### config.mk
export PLATFORM = asap7
export DESIGN_NAME = uart_word_tx
export DESIGN_NICKNAME = d
export VERILOG_FILES = /design/src/rtl/uart_word_tx.sv
export SDC_FILE = /design/constraint.sdc
export NUM_CORES = 1
export LEC_CHECK = 0
export ABC_AREA = 1
export BUFFER_PORTS_ARGS = -buffer_cell BUFx2_ASAP7_75t_R
export CORE_ASPECT_RATIO = 1.4
export CORE_MARGIN = 2
export CORE_UTILIZATION = 45
export CORNER = WC
export DETAILED_ROUTE_END_ITERATION = 10
export GPL_ROUTABILITY_DRIVEN = 0
export HOLD_SLACK_MARGIN = 8.0
export PLACE_DENSITY = 0.62
export SLEW_MARGIN = 5
export SYNTH_ARGS = -nofsm -noshare
export SYNTH_HDL_FRONTEND = slang
export SYNTH_SLANG_ARGS = --single-unit
### constraint.sdc
# times in ps, capacitances in fF
create_clock -name clk -period 460 [get_ports clk]
set_input_delay 23 -clock clk [delete_from_list [all_inputs] [get_ports clk]]
set_output_delay 23 -clock clk [all_outputs]
set_load 3 [all_outputs]
### src/rtl/uart_word_tx.sv
// uart_word_tx
// ------------
// Transmit-side word splitter for uart_tx. Words from the host are queued in
// a small FIFO. Each word is then cut into bytes, most-significant byte
// first, and handed to uart_tx one byte at a time through its
// start_n / data / ready_to_send handshake. A uart_rx + uart_sr pair on the
// far end reassembles the same words.
//
// Parameters
//   WORD_WIDTH  word width in bits; must be a multiple of 8
//   DEPTH       FIFO depth in words; must be a power of 2 and at least 2
//
// Ports
//   clk               system clock, all logic on the rising edge
//   rst               synchronous reset, active-high
//   word_valid        producer presents a word on `word`
//   word              word to transmit
//   word_ready        FIFO has room; accept happens when word_valid && word_ready
//   tx_ready_to_send  uart_tx idle indication (high = idle)
//   tx_start_n        active-low start request to uart_tx
//   tx_data           byte currently offered to uart_tx
//   busy              FIFO non-empty or a word still being sent

module uart_word_tx #(
    parameter int WORD_WIDTH = 16,
    parameter int DEPTH      = 4
) (
    input  logic                  clk,
    input  logic                  rst,
    input  logic                  word_valid,
    input  logic [WORD_WIDTH-1:0] word,
    output logic                  word_ready,
    input  logic                  tx_ready_to_send,
    output logic                  tx_start_n,
    output logic [7:0]            tx_data,
    output logic                  busy
);

    localparam int BYTES = WORD_WIDTH / 8;
    localparam int PTR_W = (DEPTH > 1) ? $clog2(DEPTH) : 1;
    localparam int CNT_W = PTR_W + 1;
    localparam int IDX_W = (BYTES > 1) ? $clog2(BYTES) : 1;

    typedef enum logic [1:0] {
        IDLE,
        START,
        WAIT
    } state_t;

    state_t                state_q;
    logic [WORD_WIDTH-1:0] mem_q [DEPTH];
    logic [PTR_W-1:0]      wr_ptr_q, wr_ptr_d;
    logic [PTR_W-1:0]      rd_ptr_q, rd_ptr_d;
    logic [CNT_W-1:0]      count_q, count_d;
    logic [WORD_WIDTH-1:0] sr_q;
    logic [WORD_WIDTH-1:0] sr_shifted;
    logic [IDX_W-1:0]      byte_idx_q;
    logic                  tx_start_n_q;
    logic [7:0]            tx_data_q;
    logic                  push;
    logic                  pop;

    assign word_ready = (count_q != CNT_W'(DEPTH));
    assign push       = word_valid && word_ready;
    // A word leaves the FIFO only when the FSM is idle and uart_tx can take a byte.
    assign pop        = (state_q == IDLE) && (count_q != '0) && tx_ready_to_send;
    assign sr_shifted = sr_q << 8;

    assign tx_start_n = tx_start_n_q;
    assign tx_data    = tx_data_q;
    assign busy       = (state_q != IDLE) || (count_q != '0);

    // FIFO bookkeeping. Pointers are exactly log2(DEPTH) bits wide, so they
    // wrap on their own. A simultaneous push and pop leaves the count alone.
    always_comb begin
        wr_ptr_d = wr_ptr_q;
        rd_ptr_d = rd_ptr_q;
        count_d  = count_q;
        if (push) begin
            wr_ptr_d = wr_ptr_q + PTR_W'(1);
        end
        if (pop) begin
            rd_ptr_d = rd_ptr_q + PTR_W'(1);
        end
        case ({push, pop})
            2'b10:   count_d = count_q + CNT_W'(1);
            2'b01:   count_d = count_q - CNT_W'(1);
            default: count_d = count_q;
        endcase
    end

    // FIFO storage. It has no reset because the pointers and count define what is valid.
    always_ff @(posedge clk) begin
        if (push) begin
            mem_q[wr_ptr_q] <= word;
        end
    end

    // Byte sequencer. START holds the request until uart_tx shows it has
    // taken the byte by dropping ready_to_send. WAIT then waits for uart_tx
    // to become idle again before offering the next byte. tx_data is only
    // loaded together with the falling edge of tx_start_n, so it stays
    // stable for the whole time the request is low.
    always_ff @(posedge clk) begin
        if (rst) begin
            state_q      <= IDLE;
            wr_ptr_q     <= '0;
            rd_ptr_q     <= '0;
            count_q      <= '0;
            sr_q         <= '0;
            byte_idx_q   <= '0;
            tx_start_n_q <= 1'b1;
            tx_data_q    <= '0;
        end else begin
            wr_ptr_q <= wr_ptr_d;
            rd_ptr_q <= rd_ptr_d;
            count_q  <= count_d;
            unique case (state_q)
                IDLE: begin
                    if (pop) begin
                        sr_q         <= mem_q[rd_ptr_q];
                        byte_idx_q   <= '0;
                        tx_data_q    <= mem_q[rd_ptr_q][WORD_WIDTH-1 -: 8];
                        tx_start_n_q <= 1'b0;
                        state_q      <= START;
                    end
                end
                START: begin
                    if (!tx_ready_to_send) begin
                        tx_start_n_q <= 1'b1;
                        state_q      <= WAIT;
                    end
                end
                WAIT: begin
                    if (tx_ready_to_send) begin
                        if (byte_idx_q == IDX_W'(BYTES - 1)) begin
                            state_q <= IDLE;
                        end else begin
                            byte_idx_q   <= byte_idx_q + IDX_W'(1);
                            sr_q         <= sr_shifted;
                            tx_data_q    <= sr_shifted[WORD_WIDTH-1 -: 8];
                            tx_start_n_q <= 1'b0;
                            state_q      <= START;
                        end
                    end
                end
                default: begin
                    state_q <= IDLE;
                end
            endcase
        end
    end

endmodule
==> key figures, run 1 <==
Routing
  • Vias: 4,245
  • Routed Antenna Nets: 0
  • Drc violations: 0
  • Drt pass-1 iters: 2
  • WL/cell: 1.54 µm
  • Iteration-0 DRC Markers: 22
  • Routed wire length: 1110 µm
  • Via density: 5.93

Yosys
  • Average size of a mapped cell: 0.126 µm²
  • Cell count after synthesis: 555
  • Seq/Total Area, Yosys: 0.389
  • Syn. warnings: 1
  • Unique cell type count in the Yosys netlist: 25
  • Seq cells post-synth: 93
  • Mapped Area: 69.8 µm²
  • Synthesized Nets: 575

Finish
  • Register Area: 27.1 µm²
  • Multi-input logic area: 33.9 µm²
  • Fillcell total: 812
  • Leading cell type in the layout, fill and taps excluded: OAI21x1
  • Syn-to-layout area delta: 11.0%
  • Most frequent cells in the layout: 118 x OAI21x1, 110 x INVx1, 91 x DFFHQNx1
  • # diodes: 0
  • Layout Nets: 625
  • Fraction of layout cells with a size suffix above 1: 0.198

Critical path
  • Critical Path Source: count_q[0]
  • Critical path class: flop to flop
  • R2R depth: 6
  • Crit. End Element: flop
  • R2r endpoint: mem_q[3][12]
  • Critical Path RT: 552 ps
  • Crit path DAT: 498 ps
  • R2R Setup Slk: 54 ps
  • CP max FO: 33
  • Startpoint Class: flop
  • Crit path capture: mem_q[3][12]
  • R2R Path Start: count_q[0]

Global routing
  • Vias in the first global route: 4,149
  • Global-route wire length before repair: 1900 µm
  • Largest net degree at the start of global routing: 41
  • Global route overflow: 0
  • GRT Util Overall: 0.0530

Clocking
  • Post-CTS Resized: 0
  • CTS tree: done
  • Clock sink total: 93
  • Max clock buf depth: 2
  • Post-CTS setup buffer count: 0
  • Hold buffer count at cts: 36
  • CTS Buf Count: 9
  • Worst-path clk slew: 42 ps
  • H-tree Lvls: 3
  • CTS root buffer: BUFx4
  • Clock Latency Late Sink: 95 ps

Floorplan
  • Placement Rows: 53
  • Die area: 272 µm²
  • Core area: 149 µm²
  • I/O Pins: 31
  • Starting Density: 0.468
  • DIE WIDTH: 14.5 µm
  • Die Y: 18.7 µm

Min path
  • Hold Path Class: input port to flop

Run
  • Max Cap Violations: 0

Pwr
  • Peak VDD IR: 3440 µV
  • Leakage power: 845 nW
  • Pwr per Cell Area: 8740 nW/µm²

STA
  • Pins Over Slew Limit: 0
  • Slew @ Worst Pin: 227 ps
  • Final setup viols: 0
  • RSZ-0062 raised after global routing: false
  • Final min period: 406 ps
  • Tcrit/Tclk final: 0.882
  • Post-Route Skew: 6.77 ps
  • Final hold viol count: 0
  • Rel. slew slack: 0.292
  • Setup_tns: 0 ps
  • Setup ws final: 54.2 ps
  • Peak Freq: 2.46 GHz

Place
  • Port bufs: 30
  • HPWL Detailed: 753 µm
  • DP Worst Slack: 62.1 ps

Run status
  • Status: completed
==> report_power, final <==
group / internal (mW) / switching [mW] / total (mW)
combinational: 0.0933 / 0.145 / 0.239
clock: 0.0740 / 0.0641 / 0.138
sequential: 0.273 / 0.0262 / 0.300
==> cells in the mapped netlist <==
library cell	instances	area, µm²
AND2x2	1	0.0875
AND3x1	3	0.262
AO21x1	17	1.49
AOI21x1	54	6.30
BUFx12f	2	0.525
BUFx2	14	1.02
BUFx3	9	0.787
BUFx4	1	0.102
BUFx4f	1	0.117
BUFx6f	8	1.17
DFFHQNx1	93	27.1
INVx1	111	4.86
INVx2	1	0.0583
INVx3	2	0.146
NAND2x1	60	5.25
NAND2x2	14	2.04
NAND3x1	3	0.481
NOR2x1	27	2.36
NOR2x2	2	0.292
NOR3x1	2	0.321
OA211x2	1	0.117
OA21x2	6	0.612
OAI21x1	118	13.8
OR3x1	4	0.350
XOR2x2	1	0.160
==> metal layers <==
layer  vias up  global-route usage  wire, µm
M7           -                   0         0
M6           0                   0         0
M5           0              0.0137        24
M4          23              0.0147        50
M3         105               0.116       591
M2        2289               0.110       439
M1        1828                   -         -
==> worst min path at each step <==
stage,slack (ps),depth (start not counted),from,end
final,13,5,tx_ready_to_send,tx_start_n
after detailed placement,54,2,rst,byte_idx_q
after global routing,9,4,word_valid,wr_ptr_q[0]
after global placement,54,2,rst,byte_idx_q
after CTS,10,4,word_valid,wr_ptr_q[0]
after floorplan,14,1,rst,byte_idx_q
==> worst max-delay path, stage by stage (launching register included) <==
cell	delay (ps)
DFFHQNx1	116
NAND2x2	42
OAI21x1	47
OR3x1	61
BUFx6f	63
NAND2x1	40
OAI21x1	21
==> cell families after synthesis <==
| group | synth area share |
|---|---|
| XOR/XNOR | 0.00230 |
| buffers and inverters | 0.126 |
| AND/OR/NAND/NOR | 0.164 |
| AO/OA/AOI/OAI | 0.319 |
| flip-flops | 0.389 |
==> cell type report <==
| cell class | instances | share of cell area |
|---|---|---|
| Timing Repair Buffer | 74 | 0.0764 |
| Tap cell | 106 | 0.0399 |
| Sequential cell | 93 | 0.351 |
| Multi-Input combinational cell | 313 | 0.437 |
| Inverter | 114 | 0.0655 |
| Clock inverter | 3 | 0.00282 |
| Clock buffer | 13 | 0.0273 |
==> metrics by stage <==
stage | std cells | hold WS (ps) | area (µm²) | util | total power, mW
2_1_floorplan | 555 | 14.3 | 69.8 | - | 0.522
3_3_place_gp | 664 | 54.5 | 72.5 | 0.486 | 0.543
3_5_place_dp | 664 | 54.0 | 72.5 | 0.486 | 0.546
4_1_cts | 716 | 10.0 | 77.4 | 0.519 | 0.683
5_1_grt | 716 | 9.08 | 77.4 | 0.519 | 0.704
6_report | 716 | 12.9 | 77.4 | 0.519 | 0.677
==> registers in the layout, summed over array words and instances, names as in the netlist, named ones only <==
| signal | cells |
|---|---|
| byte_idx_q | 1 |
| count_q | 3 |
| mem_q | 64 |
| rd_ptr_q | 2 |
| sr_q | 8 |
| state_q | 2 |
| tx_data | 8 |
| tx_start_n | 1 |
| wr_ptr_q | 2 |
No activity file was read; power rests on OpenSTA's default activity.
==> run 2, diff against run 1 <==
Settings changed: BUFFER_PORTS_ARGS -buffer_cell BUFx2_ASAP7_75t_R to not set, DONT_BUFFER_PORTS set to 1, PLACE_DENSITY 0.62 to 0.6.
==> run 2 against run 1 <==
Clock skew increased by 1.5 ps. Combinational power rose by 2%. Largest power group unchanged. Critical endpoint is now mem_q[1][7]. Die area did not move. Via count unchanged. Setup slack worse by 37 ps. First-iteration DRC count rose to 3.2 times the previous value. Final area is 0.56% higher. Critical path type unchanged. Largest cell class unchanged.
==> key figures, run 2 (synthesized netlist as in run 1, its figures left out) <==
Run status
  • Status: completed

Finish
  • Final Util: 0.522
  • Leading cell type in the layout, fill and taps excluded: OAI21x1
  • Most frequent cells in the layout: 118 x OAI21x1, 110 x INVx1, 91 x DFFHQNx1
  • Max reg flops: 64
  • Fillcell total: 817
  • # diodes: 0
  • Syn-to-layout area delta: 11.6%
  • Top reg by flops: mem_q
  • Layout Nets: 642
  • Final Cell Area: 77.9 µm²
  • Fraction of layout cells with a size suffix above 1: 0.220
  • Final Non-Filler Cells: 733

Critical path
  • Critical Path RT: 553 ps
  • R2r endpoint: mem_q[1][7]
  • Critical path class: flop to flop
  • Crit path capture: mem_q[1][7]
  • Critical Path Source: count_q[0]
  • R2R depth: 7
  • Slowest cell on the critical path: DFFHQNx1
  • WP depth: 7
  • Critical path's top delay family: simple AND/OR/NAND/NOR gates
  • Crit. End Element: flop
  • Startpoint Class: flop
  • Critical Path Most Common Cell: OAI21x1
  • CP cell instances: NAND2x2 -> OAI21x1 -> OR3x1 -> BUFx6f -> NAND2x1 -> OAI21x1 -> BUFx2
  • R2R Setup Slk: 18 ps
  • Buf+Inv Stages, Crit Path: 2
  • CP max FO: 17
  • R2R Path Start: count_q[0]
  • Largest stage delay on the critical path: 115 ps
  • Crit path DAT: 535 ps

Routing
  • Detail Route M4 WL: 55 µm
  • Routed Antenna Nets: 0
  • Vias: 4,245
  • Drc violations: 0
  • M2 wire length: 465 µm
  • Via density: 5.79
  • WL M3: 595 µm
  • Drt pass-1 iters: 3
  • Routed wire length: 1150 µm
  • WL/cell: 1.57 µm
  • Iteration-0 DRC Markers: 71

STA
  • Slew @ Worst Pin: 227 ps
  • RSZ-0062 raised after global routing: false
  • Setup_tns: 0 ps
  • Post-Route Skew: 8.23 ps
  • Rel. slew slack: 0.292
  • Final hold viol count: 0
  • Hold slack: 10.3 ps
  • Pins Over Slew Limit: 0
  • Tcrit/Tclk final: 0.962
  • Setup ws final: 17.6 ps
  • Final setup viols: 0
  • Peak Freq: 2.26 GHz
  • Final min period: 442 ps

Floorplan
  • Die Y: 18.7 µm
  • Die area: 272 µm²
  • DIE WIDTH: 14.5 µm
  • I/O Pins: 31
  • Starting Density: 0.468
  • Core area: 149 µm²
  • Placement Rows: 53

Pwr
  • Leakage power: 838 nW
  • Internal power: 415 µW
  • Psw: 236 µW
  • Reg power frac: 0.461
  • Clock network power share: 0.164
  • Pwr per Cell Area: 8360 nW/µm²
  • Combinational share of power: 0.375
  • Peak VDD IR: 3300 µV
  • Total power: 651 µW
  • Sw Share: 0.362

Place
  • Placed Area: 70.5 µm²
  • Port bufs: 0
  • HPWL Detailed: 795 µm
  • DP Worst Slack: 47.0 ps
  • Placed Instances: 638

Global routing
  • Global-route wire length before repair: 1950 µm
  • Vias in the first global route: 4,253
  • GRT Util Overall: 0.0548
  • Largest net degree at the start of global routing: 41
  • Global route overflow: 0

Clocking
  • H-tree Lvls: 3
  • Max clock buf depth: 2
  • Worst-path clk slew: 43 ps
  • Post-CTS setup buffer count: 0
  • CTS root buffer: BUFx4
  • CTS tree: done
  • Clock sink total: 93
  • CTS Buf Count: 9
  • Clock Latency Late Sink: 96 ps

Run
  • Max Cap Violations: 0

Min path
  • Hold Path Class: input port to flop
## run 2: cell types whose count changed in the layout (fill, tap and decap cells not counted), sizes merged
cell | before | now
BUF | 87 | 105
INV | 117 | 116
## run 2: how the worst min path moves through the flow
stage | from | cells after the start | to | slack, ps
2_1_floorplan | rst | 1 | byte_idx_q | 14
3_3_place_gp | rst | 1 | byte_idx_q | 16
3_5_place_dp | rst | 1 | byte_idx_q | 16
4_1_cts | word[5] | 5 | mem_q[3][5] | 8
5_1_grt | word[7] | 5 | mem_q[3][7] | 9
6_report | word[1] | 5 | mem_q[0][1] | 10
## run 2: repair_timing
| action | in CTS | in global routing |
|---|---|---|
| hold buffers | 78 | 1 |
| hold endpoints to repair | 93 | 2 |
| resized for setup | 0 | 0 |
## run 2: power groups by stage
| stage | clock (mW) | sequential (mW) | combinational [mW] |
|---|---|---|---|
| floorplan | 0 | 0.306 | 0.216 |
| global placement | 0 | 0.308 | 0.228 |
| detailed placement | 0 | 0.309 | 0.230 |
| CTS | 0.108 | 0.301 | 0.247 |
| global route | 0.113 | 0.303 | 0.261 |
| finish | 0.107 | 0.300 | 0.244 |
## run 2: tightest hold or removal path: cells and delay by family
family	cells	cell delay (ps)
buffers and inverters	4	93
AOI/OAI and AO/OA	1	16
## run 2: area by class of cell
| class | instances | area [µm²] | area share |
|---|---|---|---|
| Inverter | 114 | 5.07 | 0.0651 |
| Tap cell | 106 | 3.09 | 0.0397 |
| Clock buffer | 14 | 1.46 | 0.0187 |
| Sequential cell | 93 | 27.1 | 0.349 |
| Clock inverter | 2 | 0.190 | 0.00243 |
| Multi-Input combinational cell | 313 | 33.9 | 0.435 |
| Timing Repair Buffer | 91 | 7.04 | 0.0904 |
## run 2: metal layers
metal	share of wire	track usage
M7	0	0
M6	0	0
M5	0.028	0.0177
M4	0.048	0.0155
M3	0.52	0.116
M2	0.41	0.115
==> run 3, diff against run 2 <==
Settings changed: MAX_ROUTING_LAYER set to M5.
==> run 3 against run 2 <==
Global-route usage increased by 1.6 points. Count of clock-buffer cells in the layout unchanged. Sequential share of layout area decreased by 0.091 points. Sequential power about the same. Largest power group unchanged. Critical path depth unchanged. Total power increased by 1.5%. Non-clock buffer count decreased by 1. Flip-flop and latch count unchanged. Final cell count decreased by 0.27%. Register-to-register slack improved by 15 ps.
==> key figures, run 3 (synthesized netlist as in run 1, its figures left out) <==
Run status
  • Status: completed

Finish
  • Layout Nets: 641
  • Fraction of layout cells with a size suffix above 1: 0.219
  • Fillcell total: 788
  • Leading cell type in the layout, fill and taps excluded: OAI21x1
  • Max reg flops: 64
  • # diodes: 0
  • Top reg by flops: mem_q
  • Syn-to-layout area delta: 11.9%
  • Most frequent cells in the layout: 118 x OAI21x1, 110 x INVx1, 91 x DFFHQNx1
  • Final Cell Area: 78.1 µm²
  • Final Util: 0.524
  • Final Non-Filler Cells: 731

Pwr
  • Sw Share: 0.355
  • Clock network power share: 0.178
  • Combinational share of power: 0.369
  • Leakage power: 843 nW
  • Peak VDD IR: 3020 µV
  • Total power: 661 µW
  • Pwr per Cell Area: 8460 nW/µm²
  • Internal power: 425 µW
  • Reg power frac: 0.454
  • Psw: 235 µW

STA
  • Setup ws final: 32.8 ps
  • Final hold viol count: 0
  • Final min period: 427 ps
  • Rel. slew slack: 0.286
  • Slew @ Worst Pin: 228 ps
  • Peak Freq: 2.34 GHz
  • Tcrit/Tclk final: 0.929
  • Pins Over Slew Limit: 0
  • Setup_tns: 0 ps
  • Hold slack: 13.1 ps
  • Final setup viols: 0
  • RSZ-0062 raised after global routing: false
  • Post-Route Skew: 7.45 ps

Floorplan
  • Die Y: 18.7 µm
  • DIE WIDTH: 14.5 µm
  • Placement Rows: 53
  • Die area: 272 µm²
  • Core area: 149 µm²
  • Starting Density: 0.468
  • I/O Pins: 31

Critical path
  • Critical Path RT: 553 ps
  • Startpoint Class: flop
  • Critical Path Source: count_q[0]
  • Crit. End Element: flop
  • CP max FO: 17
  • Critical path class: flop to flop
  • R2R Path Start: count_q[0]
  • R2R depth: 7
  • Crit path DAT: 520 ps
  • R2R Setup Slk: 33 ps
  • R2r endpoint: mem_q[1][14]

Clocking
  • Post-CTS setup buffer count: 0
  • CTS Buf Count: 9
  • Max clock buf depth: 2
  • Clock Latency Late Sink: 95 ps
  • H-tree Lvls: 3
  • CTS root buffer: BUFx4
  • Worst-path clk slew: 42 ps
  • Clock sink total: 93
  • CTS tree: done

Min path
  • Hold path cells: 5
  • Hold path startpoint: word[7]
  • Hold Crit Endpoint: mem_q[1][7]
  • Hold Path Class: input port to flop

Routing
  • Detail Route M4 WL: 52 µm
  • Routed Antenna Nets: 0
  • M2 wire length: 473 µm
  • Vias: 4,249
  • Drc violations: 0
  • Iteration-0 DRC Markers: 23
  • Via density: 5.81
  • Routed wire length: 1150 µm
  • Drt pass-1 iters: 2
  • WL M3: 588 µm
  • WL/cell: 1.57 µm

Place
  • HPWL Detailed: 774 µm
  • DP Worst Slack: 48.2 ps
  • Port bufs: 0
  • Placed Area: 70.4 µm²
  • Placed Instances: 636

Run
  • Max Cap Violations: 0

Global routing
  • Global route overflow: 0
  • Largest net degree at the start of global routing: 41
  • GRT Util Overall: 0.0703
  • Vias in the first global route: 4,251
  • Global-route wire length before repair: 1920 µm
## run 3: cell types whose count changed in the layout (fill, tap and decap cells not counted)
cell,delta
INVx3,-1
BUFx10,+2
OR3x1,-1
BUFx4f,+1
INVx5,+1
BUFx2,-3
OR3x2,+1
BUFx3,-2
INVx6,-1
BUFx6f,+1
## run 3: repair_timing
item                                    4_1_cts  5_1_grt
resized for setup                             0        1
endpoints found under the setup margin        0        1
endpoints found under the hold margin        93        3
hold buffers                                 77        3
## run 3: per-layer routing
metal	vias up	GRT usage	share of wire
M1	1859	-	-
M2	2287	0.112	0.41
M3	81	0.117	0.51
M4	22	0.0146	0.045
M5	0	0.0171	0.028
M6	0	-	0
M7	-	-	0
## run 3: worst max-delay path: stages, from the launching register on
cell	delay (ps)
DFFHQNx1	116
NAND2x2	41
OAI21x1	42
OR3x2	87
BUFx6f	51
NAND2x1	29
OAI21x1	19
BUFx2	31
## run 3: area by class of cell
cell class | count | area, µm² | share of cell area
Multi-Input combinational cell | 313 | 33.9 | 0.434
Sequential cell | 93 | 27.1 | 0.348
Inverter | 114 | 5.07 | 0.0650
Clock inverter | 1 | 0.102 | 0.00131
Clock buffer | 14 | 1.76 | 0.0226
Tap cell | 106 | 3.09 | 0.0396
Timing Repair Buffer | 90 | 7.01 | 0.0898
## run 3: power by group through the flow
stage                     clock (mW)  sequential (mW)  combinational [mW]
after floorplan                    0            0.306               0.216
after CTS                      0.120            0.300               0.246
after global placement             0            0.308               0.227
final                          0.117            0.300               0.244
after detailed placement           0            0.309               0.230
after global routing           0.125            0.303               0.259
## run 3: worst max-delay path by stage
| stage | end | slack (ps) |
|---|---|---|
| 3_5_place_dp | mem_q[1][9] | 48 |
| 2_1_floorplan | sr_q[0] | 85 |
| 3_3_place_gp | mem_q[1][10] | 53 |
| 6_report | mem_q[1][14] | 33 |
| 4_1_cts | mem_q[1][8] | 19 |
| 5_1_grt | mem_q[1][8] | 14 |
